===== src/rtl/mc_datapath.sv =====
// Multicycle 16-bit datapath: PC, IR, 16x16 register file, A/B/ALUOut/MDR holding
// registers and ALU, sequenced by an external controller through per-state strobes.
module mc_datapath #(
  parameter logic [15:0] PC_RESET = 16'h0000,
  parameter bit          R0_ZERO  = 1'b1
) (
  input  logic        clk,
  input  logic        reset,
  input  logic [2:0]  state,
  input  logic        IRWrite,
  input  logic        PCWrite,
  input  logic        RegWrite,
  input  logic        MemWrite,
  input  logic [3:0]  ALUop,
  output logic [3:0]  opcode,
  output logic [15:0] mem_addr,
  output logic [15:0] mem_wdata,
  output logic        mem_we,
  input  logic [15:0] mem_rdata,
  output logic [15:0] pc,
  output logic        zero,
  input  logic [3:0]  dbg_addr,
  output logic [15:0] dbg_data
);

  localparam int unsigned W    = 16;
  localparam int unsigned NREG = 16;
  localparam int unsigned RA_W = 4;

  localparam logic [2:0] ST_FETCH  = 3'd0;
  localparam logic [2:0] ST_DECODE = 3'd1;
  localparam logic [2:0] ST_EXEC   = 3'd2;
  localparam logic [2:0] ST_MEM    = 3'd3;
  localparam logic [2:0] ST_WB     = 3'd4;

  localparam logic [3:0] OP_ADD = 4'h0;
  localparam logic [3:0] OP_SUB = 4'h1;
  localparam logic [3:0] OP_AND = 4'h2;
  localparam logic [3:0] OP_OR  = 4'h3;
  localparam logic [3:0] OP_XOR = 4'h4;
  localparam logic [3:0] OP_SLT = 4'h5;
  localparam logic [3:0] OP_LW  = 4'h6;
  localparam logic [3:0] OP_SW  = 4'h7;
  localparam logic [3:0] OP_SHL = 4'h8;
  localparam logic [3:0] OP_SHR = 4'h9;
  localparam logic [3:0] OP_LI  = 4'hA;

  logic [W-1:0]    pc_q, pc_d;
  logic [W-1:0]    ir_q, ir_d;
  logic [W-1:0]    a_q, a_d;
  logic [W-1:0]    b_q, b_d;
  logic [W-1:0]    alu_q, alu_d;
  logic [W-1:0]    mdr_q, mdr_d;
  logic [W-1:0]    rf_q [NREG];

  logic [RA_W-1:0] f_rd, f_rs, f_rt, b_addr;
  logic [7:0]      f_imm8;
  logic [W-1:0]    rd_a, rd_b, wb_data;
  logic [W-1:0]    alu_opb, alu_res;
  logic            slt_lt;
  logic            state_ok;
  logic            rf_we;

  // Instruction fields
  assign opcode = ir_q[15:12];
  assign f_rd   = ir_q[11:8];
  assign f_rs   = ir_q[7:4];
  assign f_rt   = ir_q[3:0];
  assign f_imm8 = ir_q[7:0];

  // Stores read their data register through the B port, addressed by rd
  assign b_addr = (opcode == OP_SW) ? f_rd : f_rt;

  assign rd_a     = (R0_ZERO && f_rs == '0)     ? '0 : rf_q[f_rs];
  assign rd_b     = (R0_ZERO && b_addr == '0)   ? '0 : rf_q[b_addr];
  assign dbg_data = (R0_ZERO && dbg_addr == '0) ? '0 : rf_q[dbg_addr];

  assign wb_data  = (opcode == OP_LW) ? mdr_q : alu_q;
  assign state_ok = (state <= ST_WB);

  // ALU: second operand is an immediate for LW/SW/LI, else B
  always_comb begin
    alu_opb = b_q;
    unique case (ALUop)
      OP_LW, OP_SW: alu_opb = {{(W-4){1'b0}}, f_rt};
      OP_LI:        alu_opb = {{(W-8){1'b0}}, f_imm8};
      default:      alu_opb = b_q;
    endcase
  end

  assign slt_lt = ($signed(a_q) < $signed(alu_opb));

  always_comb begin
    alu_res = a_q;
    unique case (ALUop)
      OP_ADD:       alu_res = a_q + alu_opb;
      OP_SUB:       alu_res = a_q - alu_opb;
      OP_AND:       alu_res = a_q & alu_opb;
      OP_OR:        alu_res = a_q | alu_opb;
      OP_XOR:       alu_res = a_q ^ alu_opb;
      OP_SLT:       alu_res = {{(W-1){1'b0}}, slt_lt};
      OP_LW, OP_SW: alu_res = a_q + alu_opb;
      OP_SHL:       alu_res = a_q << b_q[3:0];
      OP_SHR:       alu_res = a_q >> b_q[3:0];
      OP_LI:        alu_res = alu_opb;
      default:      alu_res = a_q;
    endcase
  end

  // Next-state for the holding registers; strobes are honoured in any defined state
  always_comb begin
    pc_d  = pc_q;
    ir_d  = ir_q;
    a_d   = a_q;
    b_d   = b_q;
    alu_d = alu_q;
    mdr_d = mdr_q;
    rf_we = 1'b0;
    if (state_ok) begin
      if (IRWrite) ir_d = mem_rdata;
      if (PCWrite) pc_d = pc_q + W'(1);
      rf_we = RegWrite && !(R0_ZERO && f_rd == '0);
      unique case (state)
        ST_DECODE: begin
          a_d = rd_a;
          b_d = rd_b;
        end
        ST_EXEC:  alu_d = alu_res;
        ST_MEM:   mdr_d = mem_rdata;
        default:  ;
      endcase
    end
  end

  always_ff @(posedge clk or posedge reset) begin
    if (reset) begin
      pc_q  <= PC_RESET;
      ir_q  <= '0;
      a_q   <= '0;
      b_q   <= '0;
      alu_q <= '0;
      mdr_q <= '0;
    end else begin
      pc_q  <= pc_d;
      ir_q  <= ir_d;
      a_q   <= a_d;
      b_q   <= b_d;
      alu_q <= alu_d;
      mdr_q <= mdr_d;
    end
  end

  always_ff @(posedge clk or posedge reset) begin
    if (reset) begin
      for (int i = 0; i < NREG; i++) rf_q[i] <= '0;
    end else if (rf_we) begin
      rf_q[f_rd] <= wb_data;
    end
  end

  // Memory interface; write enable is gated by reset so an aborted store never lands
  assign mem_addr  = (state == ST_FETCH) ? pc_q : alu_q;
  assign mem_wdata = b_q;
  assign mem_we    = MemWrite && (state == ST_MEM) && !reset;

  assign pc   = pc_q;
  assign zero = (alu_q == '0);

endmodule


===== config.mk =====
export PLATFORM = ihp-sg13g2
export DESIGN_NAME = mc_datapath
export DESIGN_NICKNAME = d
export VERILOG_FILES = /design/src/rtl/mc_datapath.sv
export SDC_FILE = /design/constraint.sdc
export NUM_CORES = 1
export LEC_CHECK = 0
export CAP_MARGIN = 40
export CORE_MARGIN = 24
export CORE_UTILIZATION = 70
export CTS_BUF_LIST = sg13g2_buf_8
export CTS_CLUSTER_DIAMETER = 150
export DETAILED_ROUTE_END_ITERATION = 6
export DONT_BUFFER_PORTS = 1
export PLACE_DENSITY_LB_ADDON = 0.3
export SYNTH_ARGS = -nofsm -noshare
export SYNTH_HDL_FRONTEND = slang
export SYNTH_SLANG_ARGS = --single-unit

===== constraint.sdc =====
create_clock -name clk -period 12.6 [get_ports clk]
set_input_delay 3.78 -clock clk [delete_from_list [all_inputs] [get_ports clk]]
set_output_delay 3.78 -clock clk [all_outputs]
set_load 0.02 [all_outputs]

## Word level (Yosys, flattened, before mapping)

Index checks and enable logic that the tools add are counted.

| word-level totals | value |
|---|---|
| register bits after elaboration | 352 |
| input port bits | 33 |
| output and inout bits | 70 |

| operators by class | value |
|---|---|
| shift operators | 2 |
| $add $sub $neg | 3 |
| $lt $le $gt $ge | 7 |
| reductions and logical operators | 20 |
| bitwise gates (word level) | 7 |
| muxes and demuxes | 21 |
| equality and inequality tests | 15 |

Operator list:

| cell | count |
|---|---|
| 256-bit bitwise mux | 1 |
| 16-bit binary-select mux with 4-bit select | 3 |
| 16-bit 2-to-1 mux | 12 |
| 16-bit case mux with 9 select lines | 1 |
| 16-bit demux with 4-bit select | 1 |
| 16-bit case mux with 2 select lines | 1 |
| 4-bit by 3-bit equality test with 1-bit output, second input constant | 6 |
| 5-bit >= comparator, second input constant | 4 |
| 4-bit zero test | 5 |
| 4-bit inverter with 5-bit output | 4 |
| 16-bit by 1-bit adder with 16-bit output, second input constant | 1 |
| 16-bit adder | 1 |
| 16-bit bitwise AND | 1 |
| 16-bit zero test | 1 |
| 16-bit < comparator | 1 |
| 16-bit OR | 1 |
| 16-bit by 4-bit left shift with 16-bit output | 1 |
| 16-bit by 4-bit >> shifter with 16-bit output | 1 |
| 16-bit subtractor | 1 |
| 16-bit XOR | 1 |
| 4-bit equality test, second input constant | 3 |
| 2-bit AND reduction | 5 |
| 4-bit by 2-bit equality test with 1-bit output, second input constant | 2 |
| 3-bit by 2-bit equality test with 1-bit output, second input constant | 2 |
| other kinds (11) | 15 |

## Logic depth before layout (Yosys ltp)

Gate-level depths: netlist (run 1).

| depth | value |
|---|---|
| word-level depth | 7 |
| depth in mapped cells | 24 |

## Worst setup path before layout (run 1)

Ideal clock, no wire load.

| path | value |
|---|---|
| path type | input to output |
| start | input dbg_addr[2] |
| end | output dbg_data[0] |
| path slack | 3.786 ns |
| arrival | 5.034 ns |
| path buffers | 2 |
| cell stages on the path | 5 |
| path through | buf_1 -> buf_1 -> mux4_1 -> mux2_1 -> a21o_1 |

| on the way | value |
|---|---|
| longest elaborated chain between the ends | 5 |
| elaborated cells on any way between the ends | 6 |
| classes of those cells | mux (4); bitwise (1); reduce/logical (1) |

RTL lines:

| element | line | source |
|---|---|---|
| start, declared | 22 | `input logic [3:0] dbg_addr,` |
| 4-bit inverter with 5-bit output (implied by the code) | 76 | `assign dbg_data = (R0_ZERO && dbg_addr == '0) ? '0 : rf_q[dbg_addr];` |
| 16-bit binary-select mux with 4-bit select | 76 |  |
| 16-bit 2-to-1 mux (implied by the code) (2 in series) | 76 |  |
| 16-bit 2-to-1 mux * | 76 |  |
| end, declared | 23 | `output logic [15:0] dbg_data` |

Mark *: on every way between the ends. The rest lies on a longest branch, timed or not. The select of a mux whose other input is x is not followed.

## Worst setup path in the final report (run 1)

| path | value |
|---|---|
| start | input dbg_addr[0] |
| end | output dbg_data[6] |

Same word-level chain as after synthesis.

==> flow_summary.toml, run 1 <==
[status]
status = "completed"

[global_route]
top_usage_layer = "Metal2"
metal3_usage_pct = 21.12
use_metal4_pct = 2.308
grt_max_degree = 66
first_global_vias = 19810
grt_pass1_wl_um = 149700
grt_usage_pct = 14.78
grt_util_metal2_pct = 37.47
antenna_found_initial = 0
overflow = 0

[worst_setup_path]
crit_chain = "nor2b_1 -> buf_1 -> buf_1 -> a221oi_1 -> nor3_1 -> a21o_1"
cp_slowest_cell = "nor2b_1"
r2r_setup_slack_ns = 9.17
cp_max_fo = 65
rr_endpoint = "alu_q[14]"
cp.arrival_ns = 5.17
cp_num_buf_inv = 2
startpoint_type = "primary input"
critPathMaxStageDelay_ns = 0.32
worst_r2r_path_depth = 17
critPathKind = "primary input to primary output"
endpoint_kind = "primary output"
critPathMostFrequentCell = "buf_1"
worstPathRequired_ns = 8.82
timing.rr.start = "mem_wdata[1]"
cpLargestDelayFamily = "buffers and inverters"

[synth]
synth_top_area_share_pct = 39.00
synthMuxAreaShare_pct = 19.08
synth_area_leaders = "dfrbpq_1 (39%), mux4_1 (13%), a21oi_1 (7.6%)"
ys_seq_area_share_pct = 39.00
syn-num-nets = 2645
syn_inst = 2612
synth_comb_area_leader = "multiplexers"
yosysMostFrequentCell = "nor2_1"
synth-compound-area-share_pct = 16.42
post-synth-top-area-cell = "dfrbpq_1"
yosysUniqueCellTypes = 37
ys_warn_count = 1
synth-xor-area-share_pct = 1.685
synth-simple-area-share_pct = 16.58
synth_area_um2 = 42210
ys_ff_latch = 336
syn_area_per_cell_um2 = 16.16
synthFlopType = "dfrbpq_1"
yosys-top-cells-count = "nor2_1 (386), a21oi_1 (352), dfrbpq_1 (336)"

[cells_and_area]
num-fill-cells = 2620
synthToLayoutAreaGrowth_pct = 1.810
fin_nets = 2659
regArea_um2 = 16460
post-route-util_pct = 72.42
drive_gt1_share_pct = 2.700
multi_input_area_um2 = 22690
stdcell_area_um2 = 42970
n_antenna_cell = 0

[timing]
setup_tns_ns = 0
fmax_mhz = 111.7
finalCritPeriodShare_pct = 71.02
fin_skew_ns = 0.01459
setup-violations-final = 0
period_needed_ns = 8.949
slew_viol_final = 0
fanout_violations = 0
rsz0062_at_grt = "false"
slew-limit-headroom_pct = 68.44
fin_hold_ws_ns = 0.3099
report.final.hold_viol_count = 0
worst_pin_slew_ns = 0.7913

[floorplanning]
n_tap_cell = 0
die_w_um = 293.6
io_pins = 103
num_rows = 64
die_y_um = 293.6
core_um2 = 59340
initial_core_util_pct = 71.13
dieArea_um2 = 86170

[detailed_routing]
ant_nets = 0
drc = 0
dr.pass1.iters = 5
dr.first_iter.drc_count = 2156
via_count = 21520
drt-total-wl_um = 100200
detail_route.wl_per_cell_um = 38.10
via_per_inst = 8.182

[worst_hold_path]
min_path_type = "flip-flop to flip-flop"
hold_depth = 2
holdPathEnd = "a_q[5]"
min_from = "a_q[5]"

[clock_tree]
cts_root_buf = "buf_8"
cts-htree-levels = 3
numCtsBuffers = 51
insertion_delay_ns = 0.30
cts_num_sinks = 336
cts_hold_buf = 0
cts_tree = "done"
clk_pin_slew_ns = 0.03
clock_path_buffers = 3
cts_setup_buffers = 0
cts_resized = 0

[power]
power_leakage_nw = 1282
power_density_nw_per_um2 = 111.6
ir_worst_vdd_v = 0.001088

[placement]
dpl-instance-area_um2 = 41630
gp_congestion = 0.5995
portBuffers = 0
hpwl_um = 77800

[job]
maxCapViolCount = 0
[layout make-up]
cell class              count  area share (%)
flip-flops and latches    336           38.31
inverters                  61          0.7854
repair buffers            294           4.966
multi-input cells        1882           52.81
clock buffers              57           3.129
[cells in the final DEF (no fill, tap or decap), drive strengths merged, types with 22 or more instances in the layout]
cell type  count
mux4         147
o21ai        165
a221oi        60
a22oi         73
mux2         135
a21oi        355
nand4         23
dfrbpq       336
nor4          22
buf          351
nand3         48
nor2b         37
nor2         387
a21o          42
inv           61
xnor2         36
nand2b        43
nor3          64
nand2        175
[where the power goes]
| part | switching, W | internal (W) |
|---|---|---|
| Combinational | 0.000962 | 0.000782 |
| Sequential | 0.000377 | 0.00207 |
| Clock | 0.000270 | 0.000333 |
[worst max-delay path by stage]
stage / from / to / slack (ns) / cells past startpoint
after floorplan: reset / a_q[0] / 2.95 / 1
after global placement: dbg_addr[0] / dbg_data[1] / 3.65 / 6
after detailed placement: dbg_addr[0] / dbg_data[6] / 3.59 / 6
after CTS: dbg_addr[0] / dbg_data[6] / 3.58 / 6
after global routing: dbg_addr[0] / dbg_data[6] / 3.41 / 6
final: dbg_addr[0] / dbg_data[6] / 3.65 / 6
[tightest hold or removal path, delay by kind of cell (launching register included)]
kind | cells | cell delay [ns]
flip-flops | 1 | 0.18
AND/OR/NAND/NOR | 1 | 0.04
AO/OA/AOI/OAI | 1 | 0.05
[state kept, by name, indices dropped and copies added, names as in the netlist]
signal / cells
a_q: 16
alu_q: 16
ir_q: 16
mdr_q: 16
mem_wdata: 16
pc: 16
rf_q: 240
[layer usage]
layer | share of wire [%] | wire length (um) | up-vias
Metal5 | 0.46 | 465 | -
Metal4 | 11 | 11520 | 33
Metal3 | 41 | 41390 | 1411
Metal2 | 47 | 46820 | 10330
Metal1 | - | - | 9748
[kinds of logic (layout without fill, tap and decap cells)]
group	Yosys count	count (layout)
and+or+nand+nor	856	856
AOI/OAI and AO/OA	695	695
buffers and inverters	394	412
DFF	336	336
muxes	282	282
xor gates and xnor gates	49	49
[stage by stage]
stage,total power [W],std cells,setup WS (ns)
floorplan,0.003719,2612,2.952
global placement,0.004064,2573,3.646
detailed placement,0.004147,2573,3.589
CTS,0.004744,2630,3.580
global route,0.005007,2630,3.408
finish,0.004795,2630,3.651
Note: power is estimated with default switching activity, not from simulation.
==> run 2, diff against run 1 <==
--- a/config.mk
+++ b/config.mk
@@ -5,9 +5,10 @@
 export SDC_FILE = /design/constraint.sdc
 export NUM_CORES = 1
 export LEC_CHECK = 0
+export ABC_AREA = 1
 export CAP_MARGIN = 40
 export CORE_MARGIN = 24
-export CORE_UTILIZATION = 70
+export CORE_UTILIZATION = 59
 export CTS_BUF_LIST = sg13g2_buf_8
 export CTS_CLUSTER_DIAMETER = 150
 export DETAILED_ROUTE_END_ITERATION = 6
==> constraint.sdc (replaced) <==
create_clock -name clk -period 7.61 [get_ports clk]
set_input_delay 2.283 -clock clk [delete_from_list [all_inputs] [get_ports clk]]
set_output_delay 2.283 -clock clk [all_outputs]
set_load 0.02 [all_outputs]
==> run 2 against run 1 <==
Net effect:
- global-route usage shrank 0.57 points
- via count grew 12%
- sequential power increased by 56%
- sequential share of layout area grew 0.44 points
- routed wire length up 9.1%
- final area is 1.1% lower
==> flow_summary.toml, run 2 <==
[synth]
synthFlopType = "dfrbpq_1"
ys_seq_area_share_pct = 40.16
synth_top_area_share_pct = 40.16
syn_area_per_cell_um2 = 12.93
yosysMostFrequentCell = "o21ai_1"
synth_area_leaders = "dfrbpq_1 (40%), o21ai_1 (13%), a21oi_1 (10%)"
ys_warn_count = 1
yosysUniqueCellTypes = 31
ys_ff_latch = 336
syn_inst = 3169
yosys-top-cells-count = "o21ai_1 (570), nand2_1 (470), a21oi_1 (468)"
syn-num-nets = 3202
synth_area_um2 = 40990
post-synth-top-area-cell = "dfrbpq_1"

[detailed_routing]
dr.first_iter.drc_count = 2308
via_per_inst = 7.378
ant_nets = 0
detail_route.wl_per_cell_um = 33.46
via_count = 24100
dr.pass1.iters = 5
drc = 0
drt-total-wl_um = 109300

[floorplanning]
io_pins = 103
die_w_um = 311.6
die_y_um = 311.6
num_rows = 69
core_um2 = 68730
n_tap_cell = 0
initial_core_util_pct = 59.63
dieArea_um2 = 97080

[clock_tree]
cts_setup_buffers = 0
cts_root_buf = "buf_8"
cts-htree-levels = 3
cts_hold_buf = 0
cts_num_sinks = 336
clock_path_buffers = 3
insertion_delay_ns = 0.32
numCtsBuffers = 51
cts_tree = "done"
cts_resized = 0
clk_pin_slew_ns = 0.03

[worst_setup_path]
worstPathRequired_ns = 5.33
crit_chain = "inv_1 -> nor2_1 -> buf_1 -> buf_1 -> a22oi_1 -> a21oi_1 -> nor2_1 -> o21ai_1"
critPathMaxStageDelay_ns = 0.35
cp_max_fo = 101
endpoint_kind = "primary output"
cp_num_buf_inv = 3
cp.arrival_ns = 3.66
critPathKind = "primary input to primary output"
startpoint_type = "primary input"
cpLargestDelayFamily = "buffers and inverters"
cp_slowest_cell = "nor2_1"

[global_route]
first_global_vias = 22110
grt_max_degree = 102
overflow = 0
grt_util_metal2_pct = 33.85
metal3_usage_pct = 22.64
grt_pass1_wl_um = 162600
top_usage_layer = "Metal2"
grt_usage_pct = 14.20
use_metal4_pct = 1.566
antenna_found_initial = 0

[timing]
fmax_mhz = 168.4
report.final.hold_viol_count = 0
slew-limit-headroom_pct = 72.36
rsz0062_at_grt = "false"
postLayoutSetupSlackWorst_ns = 1.671
slew_viol_final = 0
worst_pin_slew_ns = 0.6930
setup-violations-final = 0
fin_skew_ns = 0.01868
finalCritPeriodShare_pct = 78.04
fanout_violations = 0
setup_tns_ns = 0
period_needed_ns = 5.939

[cells_and_area]
n_antenna_cell = 0
top_register = "rf_q"
final_common_cell = "o21ai_1"
largest_reg_flops = 240
post-route-util_pct = 61.81
fin_nets = 3296
layout_common_cells = "o21ai_1 (570), nand2_1 (470), a21oi_1 (468)"
drive_gt1_share_pct = 3.796
synthToLayoutAreaGrowth_pct = 3.643
finalNonFillerCells = 3267

[placement]
portBuffers = 0
place_inst = 3210
pre_cts_slack_ns = 1.543
gp_congestion = 0.5842
hpwl_um = 86940

[power]
power_density_nw_per_um2 = 166.0
finalPower_w = 0.007053
power_leakage_nw = 1828
ir_worst_vdd_v = 0.007597

[worst_hold_path]
min_path_type = "flip-flop to flip-flop"

[job]
maxCapViolCount = 0

[status]
status = "completed"
-- run 2: cell count changes in the layout (fill, tap and decap cells not counted), sizes merged, moves of 42 or more --
cell and delta:
mux4 -147, buf +43, nor2 -245, nand3 +114, inv +266, o21ai +405
nand2 +338, a21oi +123, a221oi -42
-- run 2: worst paths after layout --
kind	start	to	slack [ns]	cells after the start
max in group asynchronous	reset	rf_q[106]	3.78	8
hold reg to reg	mdr_q[12]	mdr_q[12]	0.29	2
setup / recovery	dbg_addr[0]	dbg_data[15]	1.67	8
hold / removal	mdr_q[12]	mdr_q[12]	0.29	2
min in group asynchronous	reset	ir_q[13]	2.18	1
setup reg to reg	ir_q[14]	mem_wdata[5]	4.37	19
-- run 2: report_power, final --
group	internal [W]	switching (W)	total [W]
registers	0.00337	0.000464	0.00383
clock network	0.000551	0.000462	0.00101
logic	0.000723	0.00149	0.00221
-- run 2: kinds of logic after synthesis --
kind of cell	count (synthesis)	synth area share [%]
flops	336	40.16
simple gates	933	18.37
compound gates	1164	26.61
buf+inv	623	10.01
xor+xnor	18	0.6375
mux	95	4.206
-- run 2: metrics by stage --
stage | hold slack, ns | area (um2)
floorplan | 0.2676 | 40990
global placement | 0.2822 | 41140
detailed placement | 0.2872 | 41140
CTS | 0.2968 | 42480
global route | 0.3146 | 42480
finish | 0.2945 | 42480
-- run 2: per-layer routing --
metal | share of wire (%) | wire [um] | up-vias
Metal5 | 0.37 | 409 | -
Metal4 | 11 | 12240 | 51
Metal1 | - | - | 11140
Metal3 | 45 | 48920 | 1671
Metal2 | 44 | 47740 | 11240
-- run 2: tightest hold or removal path, delay by kind of cell (launching register included) --
family | cells | cell delay [ns]
AND/OR/NAND/NOR | 1 | 0.04
AO/OA/AOI/OAI | 1 | 0.04
flip-flops | 1 | 0.18
-- run 2: cell type report --
type / count / area (um2)
clock buffers: 57 / 1344
fillers: 3741 / 26250
inverters: 327 / 1804
multi-input cells: 2210 / 20420
flip-flops and latches: 336 / 16460
repair buffers: 337 / 2448
==> run 3, diff against run 2 <==
--- a/config.mk
+++ b/config.mk
@@ -8,7 +8,7 @@
 export ABC_AREA = 1
 export CAP_MARGIN = 40
 export CORE_MARGIN = 24
-export CORE_UTILIZATION = 59
+export CORE_UTILIZATION = 65
 export CTS_BUF_LIST = sg13g2_buf_8
 export CTS_CLUSTER_DIAMETER = 150
 export DETAILED_ROUTE_END_ITERATION = 6
==> constraint.sdc (replaced) <==
create_clock -name clk -period 5.5 [get_ports clk]
set_input_delay 1.65 -clock clk [delete_from_list [all_inputs] [get_ports clk]]
set_output_delay 1.65 -clock clk [all_outputs]
set_load 0.02 [all_outputs]
==> run 3 against run 2 <==
Net effect:
- sequential power is 39% higher
- clock power is 40% higher
- setup slack worse by 0.87 ns
- sequential share of layout area barely moved
- critical endpoint is now dbg_data[2]
- largest cell class unchanged
==> flow_summary.toml, run 3 (synthesis gave the netlist of run 2 again) <==
[status]
status = "completed"

[timing]
setup-violations-final = 0
worst_pin_slew_ns = 0.6903
period_needed_ns = 4.694
fmax_mhz = 213.0
fin_skew_ns = 0.02142
finalCritPeriodShare_pct = 85.35
fanout_violations = 0
slew-limit-headroom_pct = 72.47
report.final.hold_viol_count = 0
setup_tns_ns = 0
rsz0062_at_grt = "false"
slew_viol_final = 0

[cells_and_area]
top_register = "rf_q"
largest_reg_flops = 240
final_common_cell = "o21ai_1"
regArea_um2 = 16460
synthToLayoutAreaGrowth_pct = 3.626
layout_common_cells = "o21ai_1 (570), nand2_1 (470), a21oi_1 (468)"
post-route-util_pct = 68.86
num-fill-cells = 3071
n_antenna_cell = 0
fin_nets = 3295
multi_input_area_um2 = 20420
drive_gt1_share_pct = 3.797
stdcell_area_um2 = 42470

[clock_tree]
cts_setup_buffers = 0
cts_num_sinks = 336
clk_pin_slew_ns = 0.03
cts_tree = "done"
cts_hold_buf = 0
cts-htree-levels = 3
cts_resized = 0
cts_root_buf = "buf_8"
numCtsBuffers = 51
clock_path_buffers = 3
insertion_delay_ns = 0.32

[global_route]
grt_max_degree = 102
grt_pass1_wl_um = 164600
first_global_vias = 22340
antenna_found_initial = 0
grt_usage_pct = 15.70
overflow = 0

[detailed_routing]
dr.pass1.iters = 6
dr_wl_metal4_um = 12850
wl_metal2_um = 46860
drc = 0
detail_route.wl_per_cell_um = 33.71
drt-total-wl_um = 110100
route.metal3.wl_um = 49020
dr.first_iter.drc_count = 2961
via_count = 24470
via_per_inst = 7.493
ant_nets = 0

[placement]
gp_congestion = 0.5837
portBuffers = 0
dpl-instance-area_um2 = 41130
hpwl_um = 87050

[worst_hold_path]
min_from = "mdr_q[14]"
hold_depth = 2
holdPathEnd = "mdr_q[14]"
min_path_type = "flip-flop to flip-flop"

[floorplanning]
die_w_um = 299.1
io_pins = 103
n_tap_cell = 0
core_um2 = 61680
initial_core_util_pct = 66.45
dieArea_um2 = 89470
num_rows = 65
die_y_um = 299.1

[worst_setup_path]
cp_slowest_cell = "buf_1"
endpoint_kind = "primary output"
critPathMostFrequentCell = "buf_1"
rr_endpoint = "mem_wdata[10]"
crit_chain = "inv_1 -> buf_1 -> buf_1 -> buf_1 -> buf_1 -> a21oi_1 -> o21ai_1 -> nand3_1 -> nand3_1 -> nand2_1"
critPathMaxStageDelay_ns = 0.25
critPathKind = "primary input to primary output"
r2r_setup_slack_ns = 2.63
critical_path_depth = 10
worstPathRequired_ns = 3.85
cp_max_fo = 101
worst_r2r_path_depth = 19
cp.arrival_ns = 3.04
startpoint_type = "primary input"
cp_num_buf_inv = 5
cpLargestDelayFamily = "buffers and inverters"
timing.rr.start = "ir_q[14]"

[power]
power_leakage_nw = 1415
ir_worst_vdd_v = 0.01047
power_density_nw_per_um2 = 230.8
finalPower_w = 0.009802

[job]
maxCapViolCount = 0
run 3: cell types whose count changed in the layout (fill, tap and decap cells not counted), sizes merged:
| cell | change |
|---|---|
| buf | -1 |
run 3: where the power goes:
part	switching (W)	internal, W
combinational	0.00209	0.00100
clock	0.000644	0.000763
sequential	0.000650	0.00466
run 3: worst register-to-register path, delay by kind of cell, from the launching register on:
kind                   cells  stage delay (ns)
AO/OA/AOI/OAI              3             0.22
buffers and inverters      7             1.32
flip-flops                 1             0.26
AND/OR/NAND/NOR            9             0.95
run 3: how the worst max path moves through the flow:
stage                startpoint           to  slack [ns]
finish              dbg_addr[0]  dbg_data[2]        0.81
global route        dbg_addr[0]  dbg_data[2]        0.63
CTS                 dbg_addr[0]  dbg_data[2]        0.86
detailed placement  dbg_addr[0]  dbg_data[2]        0.87
global placement    dbg_addr[0]  dbg_data[2]        0.91
floorplan                 reset       a_q[0]        0.79
run 3: routing by layer:
metal   GRT usage (%)  part of all wire (%)  up-vias
Metal1              -                     -    11150
Metal2          36.59                    43    11230
Metal3          25.54                    45     1957
Metal4          1.809                    12      133
Metal5         0.1153                   1.3        -
run 3: per-stage QoR:
step	instances	hold slack, ns	setup WS [ns]
finish	3266	0.3133	0.8058
CTS	3266	0.3050	0.8632
global route	3266	0.3267	0.6315
global placement	3209	0.2797	0.9149
floorplan	3169	0.2676	0.7860
detailed placement	3209	0.2953	0.8678
run 3: layout make-up:
cell class	count	area share (%)
flip-flops and latches	336	38.75
clock buffers	57	3.165
multi-input cells	2210	48.09
repair buffers	336	5.746
inverters	327	4.246
